==> src/rtl/jk_pkg.sv <==
// Shared mode encodings and the single-bit JK next-state function for the
// jk_reg_bank datapath.
package jk_pkg;

    localparam logic [1:0] MODE_JK   = 2'b00;
    localparam logic [1:0] MODE_UP   = 2'b01;
    localparam logic [1:0] MODE_DN   = 2'b10;
    localparam logic [1:0] MODE_HOLD = 2'b11;

    // JK truth table: hold, clear, set, toggle.
    function automatic logic jk_next(input logic q, input logic j, input logic k);
        case ({j, k})
            2'b00:   return q;
            2'b01:   return 1'b0;
            2'b10:   return 1'b1;
            default: return ~q;
        endcase
    endfunction

endpackage

==> src/rtl/jk_cell.sv <==
// One JK flip-flop with synchronous active-low reset, parallel load and enable.
// Priority: RESET > LOAD > EN > JK.
module jk_cell
    import jk_pkg::*;
(
    input  logic CLK,
    input  logic RESET,
    input  logic RESET_BIT,
    input  logic EN,
    input  logic LOAD,
    input  logic D,
    input  logic J,
    input  logic K,
    output logic Q
);

    logic q_d;
    logic q_q;

    // NOTE: q_d gets a default first so every path assigns it and no latch is inferred.
    always_comb begin
        q_d = q_q;
        if (LOAD) begin
            q_d = D;
        end else if (EN) begin
            q_d = jk_next(q_q, J, K);
        end
    end

    // NOTE: state flops use non-blocking assignments; reset is sampled on the clock edge.
    always_ff @(posedge CLK) begin
        if (!RESET) begin
            q_q <= RESET_BIT;
        end else begin
            q_q <= q_d;
        end
    end

    assign Q = q_q;

endmodule

==> src/rtl/jk_reg_bank.sv <==
// WIDTH-bit JK register bank / up-down counter with load, TC and EVT outputs.
// Optional macro JK_SATURATE_EN: counting holds at all-ones / zero instead of wrapping.
module jk_reg_bank
    import jk_pkg::*;
#(
    parameter int                WIDTH     = 4,
    parameter logic [WIDTH-1:0]  RESET_VAL = {WIDTH{1'b0}}
) (
    input  logic             CLK,
    input  logic             RESET,
    input  logic             EN,
    input  logic [1:0]       MODE,
    input  logic [WIDTH-1:0] J,
    input  logic [WIDTH-1:0] K,
    input  logic             LOAD,
    input  logic [WIDTH-1:0] D,
    output logic [WIDTH-1:0] Q,
    output logic             TC,
    output logic             EVT
);

    logic [WIDTH-1:0] q_bits;
    logic [WIDTH-1:0] t_up;
    logic [WIDTH-1:0] t_dn;
    logic [WIDTH-1:0] j_eff;
    logic [WIDTH-1:0] k_eff;
    logic [WIDTH-1:0] q_next;
    logic             all_ones;
    logic             all_zero;
    logic             sat;
    logic             evt_d;
    logic             evt_q;

    assign all_ones = &q_bits;
    assign all_zero = ~|q_bits;

`ifdef JK_SATURATE_EN
    assign sat = ((MODE == MODE_UP) && all_ones) || ((MODE == MODE_DN) && all_zero);
`else
    assign sat = 1'b0;
`endif

    // Cascaded toggle enables and the per-bit J/K mode mux.
    always_comb begin
        t_up    = '0;
        t_dn    = '0;
        j_eff   = '0;
        k_eff   = '0;
        t_up[0] = 1'b1;
        t_dn[0] = 1'b1;
        for (int i = 1; i < WIDTH; i++) begin
            t_up[i] = t_up[i-1] & q_bits[i-1];
            t_dn[i] = t_dn[i-1] & ~q_bits[i-1];
        end
        case (MODE)
            MODE_JK: begin
                j_eff = J;
                k_eff = K;
            end
            MODE_UP: begin
                j_eff = sat ? '0 : t_up;
                k_eff = sat ? '0 : t_up;
            end
            MODE_DN: begin
                j_eff = sat ? '0 : t_dn;
                k_eff = sat ? '0 : t_dn;
            end
            default: begin
                j_eff = '0;
                k_eff = '0;
            end
        endcase
    end

    // Mirror of the cells' next state, used only to detect a change for EVT.
    always_comb begin
        q_next = q_bits;
        for (int i = 0; i < WIDTH; i++) begin
            if (LOAD) begin
                q_next[i] = D[i];
            end else if (EN) begin
                q_next[i] = jk_next(q_bits[i], j_eff[i], k_eff[i]);
            end
        end
        evt_d = (q_next != q_bits);
    end

    always_ff @(posedge CLK) begin
        if (!RESET) begin
            evt_q <= 1'b0;
        end else begin
            evt_q <= evt_d;
        end
    end

    for (genvar g = 0; g < WIDTH; g++) begin : g_cell
        jk_cell u_cell (
            .CLK      (CLK),
            .RESET    (RESET),
            .RESET_BIT(RESET_VAL[g]),
            .EN       (EN),
            .LOAD     (LOAD),
            .D        (D[g]),
            .J        (j_eff[g]),
            .K        (k_eff[g]),
            .Q        (q_bits[g])
        );
    end

    assign Q   = q_bits;
    assign TC  = EN && !LOAD && (((MODE == MODE_UP) && all_ones) || ((MODE == MODE_DN) && all_zero));
    assign EVT = evt_q;

endmodule

==> config.mk <==
export PLATFORM = asap7
export DESIGN_NAME = jk_reg_bank
export DESIGN_NICKNAME = d
export VERILOG_FILES = /design/src/rtl/jk_pkg.sv /design/src/rtl/jk_cell.sv /design/src/rtl/jk_reg_bank.sv
export SDC_FILE = /design/constraint.sdc
export NUM_CORES = 1
export LEC_CHECK = 0
export BUFFER_PORTS_ARGS = -buffer_cell BUFx2_ASAP7_75t_R
export CAP_MARGIN = 20
export CORE_MARGIN = 0.75
export CORE_UTILIZATION = 51
export CORNER = WC
export DETAILED_ROUTE_END_ITERATION = 12
export GPL_TIMING_DRIVEN = 0
export PLACE_DENSITY = 0.84
export SYNTH_ARGS = -nofsm -noshare
export SYNTH_HDL_FRONTEND = slang
export SYNTH_SLANG_ARGS = --single-unit
==> constraint.sdc <==
# times in ps, capacitances in fF
create_clock -name CLK -period 490 [get_ports CLK]
set_input_delay 24.5 -clock CLK [delete_from_list [all_inputs] [get_ports CLK]]
set_output_delay 24.5 -clock CLK [all_outputs]
set_load 0.5 [all_outputs]
**Word level (Yosys, flattened, before mapping)**

Cells that the tools add are included.

- Flip-flop bits (word level): 5
- Bits in latches: 0
- RAM bits: 0
- ROM bits: 0
- Input port bits: 18
- Logic and storage cells: 52
- Memories: 0

- Add/sub/neg operators: 0
- Multipliers: 0
- Divide/modulo/power cells: 0
- Order comparisons: 0
- Equality and inequality tests: 11
- Shifts and indexed selects: 0
- Multiplexer cells: 14
- Bitwise logic cells: 8
- Reduce and logical (&&, ||, !) cells: 14

Operators by type and width:

| kind | number |
|---|---|
| 4-bit case mux with 3 select lines | 2 |
| 1-bit case mux with 3 select lines | 4 |
| 2-bit by 1-bit == test with 1-bit output (second input constant) | 5 |
| 2-bit == test (second input constant) | 5 |
| 2-bit zero test | 5 |
| 1-bit two-way mux | 8 |
| 1-bit AND | 4 |
| 1-bit logical AND | 4 |
| 4-bit inequality test | 1 |
| 1-bit NOT | 4 |
| 4-bit AND reduction | 1 |
| 4-bit OR reduction | 1 |
| 1-bit zero test | 2 |
| 1-bit logical OR | 1 |

**Depth between registers and ports, before layout**

Gate-level depths: netlist of the first run.

- Depth after elaboration: 9
- Mapped depth: 8
- Gate-level depth less buffers: 6

**By module**

A second synthesis of the first run with hierarchy kept.

- Cells, all modules: 95
- Area, all modules: 9.812 um^2

Modules (own cells, without submodules):

| module | instances | cells an instance | area an instance (um^2) | sequential area each (um^2) |
|---|---|---|---|---|
| jk_reg_bank | 1 | 59 | 5.905 | 0.292 |
| jk_cell | 4 | 9 | 0.977 | 0.292 |

**Worst setup path before layout of the first run**

Ideal clock, no wire load.

- Path type: flip-flop to flip-flop
- Start: register g_cell[0].u_cell.q_q
- End: register g_cell[2].u_cell.q_q
- Setup time: 27.6 ps
- Arrival time: 369.4 ps
- Data required time: 462.4 ps
- Setup slack: 93.1 ps
- Cell stages (with the launch flop): 8
- Clock period less this slack: 396.9 ps
- Cells stage by stage: DFFHQNx1 > BUFx2 > OR4x2 > OA21x2 > OA21x2 > OAI21x1 > OA211x2 > BUFx2

- Word-level cells in the longest chain between the ends: 7

RTL lines:

| element | RTL line | source |
|---|---|---|
| from (decl) | jk_cell.sv:18 | `logic q_q;` |
| from (signal assigned) | jk_cell.sv:35 | `q_q <= q_d;` |
| 1-bit NOT | jk_reg_bank.sv:53 | `t_dn[i] = t_dn[i-1] & ~q_bits[i-1];` |
| 1-bit AND | jk_reg_bank.sv:53 |  |
| 4-bit case mux with 3 select lines | jk_reg_bank.sv:55 | `case (MODE)` |
| 2-bit == test (tied with other cells) | jk_pkg.sv:12 | `case ({j, k})` |
| 1-bit case mux with 3 select lines * | jk_pkg.sv:12 |  |
| 1-bit two-way mux * | - |  |
| 1-bit two-way mux * | jk_cell.sv:23 | `if (LOAD) begin` |
| to (signal assigned) | jk_cell.sv:35 |  |
| to (decl) | jk_cell.sv:18 |  |

Every way passes the cells marked *; elsewhere a longest branch is shown, timed or not.
A chain may end at the register's enable or synchronous reset.

**Worst setup path after layout of the first run**

Same ends and word-level chain as after synthesis.

==> flow_summary.json, run 1 <==
{
  "die_width_um": 5.97,
  "hold_path_class": "in -> reg",
  "critPathKind": "reg -> reg",
  "placedCellCount": 146,
  "relSlewSlack_pct": 70.5,
  "hold_viol_final": 0,
  "std_cell_rows": 16,
  "cts_tree": "built",
  "grt_pass1_vias": 868,
  "ys_seq_area_share_pct": 14.3,
  "hold_buffers": 0,
  "synth_area_um2": 10.2,
  "cts_resized": 0,
  "start_util_pct": 53.2,
  "synth_seq_cells": 5,
  "syn_nets": 111,
  "wl_m4_um": 13,
  "nets": 137,
  "path_max_fanout": 10,
  "drt_pass1_iterations": 2,
  "dieArea_um2": 35.6,
  "clock_tree.buffer_depth": 2,
  "period_share_pct": 83.7,
  "fin_cells": 150,
  "netlist_instances": 93,
  "avgRoutedWirePerCell_um": 1.20,
  "worst_slack_ps": 79.7,
  "viasPerCell": 5.87,
  "syn_to_final_growth_pct": 27.1,
  "root_buffer": "BUFx2",
  "power_density_mw_per_mm2": 3110,
  "dp_hpwl_um": 155,
  "grt_setup_unrepaired": "no",
  "ant_nets": 0,
  "grt_first_pass_wirelength_um": 308,
  "drive_gt1_share_pct": 54.2,
  "setup_viol": 0,
  "portBuffers": 21,
  "fmax_ghz": 2.44,
  "critPathLaunchType": "flip-flop",
  "dr_wl_m3_um": 93,
  "r2r_slack_ps": 80,
  "globalRouteTotalUtil_pct": 6.75,
  "final.min_clock_period_ps": 410,
  "yosys_warnings": 1,
  "irDropWorstVdd_mv": 1.32,
  "grt-ovfl-total": 0,
  "worst_slew_pin_slew_ps": 94.4,
  "insertion_delay_ps": 52,
  "status": "completed",
  "wl_m2_um": 63,
  "avgSynthCellArea_um2": 0.109,
  "drt-initial-drc-count": 8,
  "finalSetupTns_ps": 0,
  "cp.required_ps": 524,
  "cts.sinks": 5,
  "numCtsBuffers": 3,
  "wl_um": 180,
  "yosys.cell_types.count": 31,
  "vias": 880,
  "fin_skew_ps": 2.54,
  "diodes": 0,
  "end_kind": "flip-flop",
  "place_ws_ps": 76.9,
  "ios": 24,
  "path_clk_slew_ps": 18,
  "crit_arrival_ps": 444,
  "grt_max_degree": 11,
  "htreeDepth": 1,
  "maxSlewViolCount": 0,
  "place.gp.congestion": 0.478,
  "drc": 0,
  "maxCapViolCount": 0,
  "power_mw": 0.0402,
  "core_um2": 19.1,
  "fp.dieH_um": 5.97,
  "p_leak_nw": 154,
  "postCtsSetupRepairBufs": 0
}
==> synthesized netlist by cell type, drive strengths merged <==
library cell  number  share of area [%]
BUF               13                 14
INV               13                6.2
OA21               9                9.0
AND3               7                6.0
OAI21              6                6.9
DFFHQN             5                 14
OA211              5                5.7
AOI21              4                4.6
NAND2              4                3.4
NOR2               4                3.4
AND2               3                2.6
AO21               3                2.6
OR3                3                2.6
AO32               2                2.3
OR2                2                2.0
OR4                2                2.1
XNOR2              2                3.2
AND4               1                1.1
AO221              1                1.4
AO22               1                1.3
NAND3              1                1.6
OA31               1                2.1
OR5                1                1.3
==> path summary, 6_finish.rpt <==
path,from,depth (start not counted),to
setup / recovery,g_cell[0].u_cell.Q,7,g_cell[2].u_cell.Q
hold / removal,RESET,2,g_cell[1].u_cell.Q
setup reg to reg,g_cell[0].u_cell.Q,7,g_cell[2].u_cell.Q
hold reg to reg,g_cell[3].u_cell.Q,2,EVT
==> worst max-delay path, cell delays in order (launching register included) <==
cell and delay (ps):
DFFHQNx1 98, BUFx2 62, OR4x2 77, OA21x2 34
OA21x2 39, OAI21x1 17, OA211x2 39, BUFx2 26
==> layer usage <==
layer | track usage [%] | vias to the layer above | part of all wire [%]
M7 | 0 | - | 0
M6 | 0 | 0 | 0
M5 | 3.72 | 0 | 6.1
M4 | 1.97 | 15 | 7.2
M3 | 14.5 | 44 | 52
M2 | 12.5 | 454 | 35
M1 | - | 367 | -
==> registers in the layout, summed over array words and instances, names as in the netlist <==
signal,flops
g_cell.u_cell.Q,4
EVT,1
==> kinds of logic (layout without fill, tap and decap cells) <==
| kind of cell | after synthesis | after routing | synth area share [%] |
|---|---|---|---|
| AND/OR/NAND/NOR | 28 | 28 | 26.2 |
| XOR/XNOR | 2 | 2 | 3.15 |
| flip-flops | 5 | 5 | 14.3 |
| AO/OA/AOI/OAI | 32 | 32 | 36.0 |
| buffers and inverters | 26 | 51 | 20.3 |
==> metrics by stage <==
step / cell area [µm²] / util [%] / hold WS [ps]
finish: 12.9 / 67.6 / 7.83
global route: 12.9 / 67.6 / 6.89
CTS: 12.9 / 67.6 / 7.26
detailed placement: 12.6 / 66.1 / 65.8
global placement: 12.6 / 66.1 / 65.4
floorplan: 10.2 / - / 29.5
==> report_power, final <==
| part | switching [mW] | internal [mW] | total, mW |
|---|---|---|---|
| combinational | 0.00769 | 0.0109 | 0.0188 |
| clock | 0.00371 | 0.00635 | 0.0101 |
| sequential | 0.000928 | 0.0105 | 0.0114 |
==> placed cells by master, fill, tap and decap left out, types with 2 or more instances in the layout <==
cell type and count:
AO32x1 2, AND3x1 7, NOR2x1 4, NAND2x1 4
DFFHQNx1 5, INVx1 12, AOI21x1 4, AND2x2 3
AO21x1 3, OR3x1 3, BUFx2 32, OA21x2 9
XNOR2x2 2, BUFx6f 2, OA211x2 5, OAI21x1 6
==> final cells by class <==
type | instances | area [µm²]
multi-input combinational | 62 | 6.65
sequential | 5 | 1.46
clock buffer | 4 | 0.292
buffer | 13 | 1.44
fill | 123 | 6.20
inverter | 13 | 0.627
tap | 32 | 0.933
timing repair buffer | 21 | 1.53
Power figures use the tool's default switching activity.
==> run 2: changes to the inputs <==
--- a/config.mk
+++ b/config.mk
@@ -7,12 +7,13 @@
 export LEC_CHECK = 0
 export BUFFER_PORTS_ARGS = -buffer_cell BUFx2_ASAP7_75t_R
 export CAP_MARGIN = 20
+export CORE_ASPECT_RATIO = 1.25
 export CORE_MARGIN = 0.75
-export CORE_UTILIZATION = 51
+export CORE_UTILIZATION = 46
 export CORNER = WC
 export DETAILED_ROUTE_END_ITERATION = 12
 export GPL_TIMING_DRIVEN = 0
-export PLACE_DENSITY = 0.84
+export PLACE_DENSITY = 0.8
 export SYNTH_ARGS = -nofsm -noshare
 export SYNTH_HDL_FRONTEND = slang
 export SYNTH_SLANG_ARGS = --single-unit
==> constraint.sdc (replaced) <==
# times in ps, capacitances in fF
create_clock -name CLK -period 374 [get_ports CLK]
set_input_delay 18.7 -clock CLK [delete_from_list [all_inputs] [get_ports CLK]]
set_output_delay 18.7 -clock CLK [all_outputs]
set_load 0.5 [all_outputs]
==> run 2 against run 1 <==
Against the previous run:
- the run now ends with setup timing unresolved
- first-iteration DRC count decreased by 13%
- cell area increased by 3.4%
- global-route usage decreased by 0.13 points
- non-clock buffer count rose by 2
- routed wire length up 1.7%
- clock skew increased by 0.12 ps
==> flow_summary.json, run 2 (synthesis gave the netlist of run 1 again) <==
{
  "vias": 865,
  "final.min_clock_period_ps": 376,
  "drt_pass1_iterations": 2,
  "drc": 0,
  "syn_to_final_growth_pct": 31.4,
  "hold_viol_final": 0,
  "start_util_pct": 47.7,
  "dieArea_um2": 38.6,
  "critPathLaunchType": "flip-flop",
  "fin_util_pct": 62.7,
  "grt_pass1_vias": 872,
  "power_mw": 0.0535,
  "p_leak_nw": 159,
  "multi_input_area_um2": 6.65,
  "fp.dieH_um": 6.76,
  "worst_slack_ps": -1.67,
  "drive_gt1_share_pct": 55.0,
  "power_density_mw_per_mm2": 4000,
  "whs_ps": 2.34,
  "insertion_delay_ps": 52,
  "grt_first_pass_wirelength_um": 329,
  "cts.sinks": 5,
  "nets": 139,
  "viasPerCell": 5.47,
  "r2r_cells": 6,
  "finalSetupTns_ps": -1.67,
  "die_width_um": 5.71,
  "std_cell_rows": 19,
  "irDropWorstVdd_mv": 1.80,
  "critPathKind": "reg -> reg",
  "crit_path_top_delay_cell": "DFFHQNx1",
  "worst_slew_pin_slew_ps": 93.0,
  "root_buffer": "BUFx2",
  "avgRoutedWirePerCell_um": 1.16,
  "relSlewSlack_pct": 70.9,
  "path_clk_slew_ps": 19,
  "grt-ovfl-total": 0,
  "core_um2": 21.3,
  "hp-start": "RESET",
  "wl_um": 183,
  "fmax_ghz": 2.66,
  "cts_tree": "built",
  "final_common_cell": "BUFx2",
  "clock_tree.buffer_depth": 2,
  "portBuffers": 21,
  "cp.required_ps": 407,
  "end_kind": "flip-flop",
  "ios": 24,
  "largest_reg_flops": 4,
  "final.fill_count": 142,
  "diodes": 0,
  "worstHoldPathCells": 2,
  "cp-startpoint": "g_cell[0].u_cell.Q",
  "cp_cell_sequence": "BUFx3, OR5x2, OAI21x1, AO221x1, OA21x2, OA31x2",
  "maxCapViolCount": 0,
  "ant_nets": 0,
  "numCtsBuffers": 3,
  "crit_arrival_ps": 408,
  "seqCellArea_um2": 1.46,
  "place.gp.congestion": 0.469,
  "violations": "setup timing",
  "path_max_fanout": 3,
  "grt_max_degree": 11,
  "globalRouteTotalUtil_pct": 6.63,
  "fin_skew_ps": 2.66,
  "slowest_delay_ps": 93,
  "htreeDepth": 1,
  "grt_setup_unrepaired": "yes",
  "status": "complete, but fails checks",
  "final_cell_mix": "30 x BUFx2, 12 x INVx1, 9 x OA21x2",
  "period_share_pct": 100,
  "hold_path_class": "in -> reg",
  "setup_viol": 1,
  "reg2reg_from": "g_cell[0].u_cell.Q",
  "drt-initial-drc-count": 7,
  "maxSlewViolCount": 0,
  "dp_hpwl_um": 156,
  "place_ws_ps": -26.8
}
==> run 2: changes by cell type in the layout (fill, tap and decap cells not counted), sizes merged <==
cell and change:
BUF +2
==> run 2: where the power goes <==
group	internal (mW)	switching (mW)	total [mW]
clock network	0.00832	0.00490	0.0132
logic	0.0150	0.0102	0.0254
registers	0.0137	0.00118	0.0149
==> run 2: path summary, 6_finish.rpt <==
| path | to | slack (ps) |
|---|---|---|
| setup / recovery | EVT | -2 |
| hold / removal | g_cell[1].u_cell.Q | 2 |
| setup reg to reg | EVT | -2 |
| hold reg to reg | EVT | 160 |
==> run 2: layer usage <==
layer  GRT usage [%]  routed length (µm)  up-vias  part of all wire [%]
M1                 -                   -      371                     -
M2              12.8                  65      434                    36
M3              14.5                  96       43                    52
M4              1.62                  12       17                   6.6
M5              3.23                   8        0                   4.4
M6                 0                   0        0                     0
M7                 0                   0        -                     0
==> run 2: stage by stage <==
| step | std cells | area [µm²] |
|---|---|---|
| 3_3_place_gp | 152 | 12.8 |
| 4_1_cts | 158 | 13.3 |
| 3_5_place_dp | 152 | 12.8 |
| 5_1_grt | 158 | 13.4 |
| 2_1_floorplan | 93 | 10.2 |
| 6_report | 158 | 13.4 |
==> run 2: critical path: cells and delay by family (launching register included) <==
kind / cells / cell delay (ps)
buf+inv: 1 / 40
flops: 1 / 93
compound gates: 4 / 130
simple gates: 1 / 92
==> run 2: repair_timing <==
item / CTS / global route
pin swaps: 5 / 9
setup buffers: 3 / 1
hold buffers: 0 / 0
gates resized for setup: 2 / 3
setup endpoints to repair: 3 / 3
==> run 2: final cells by class <==
class	instances	area share (%)
Buffer	11	9.71
Clock buffer	4	2.18
Inverter	13	4.69
Multi-Input combinational cell	62	49.7
Sequential cell	5	10.9
Tap cell	38	8.29
Timing Repair Buffer	25	14.5
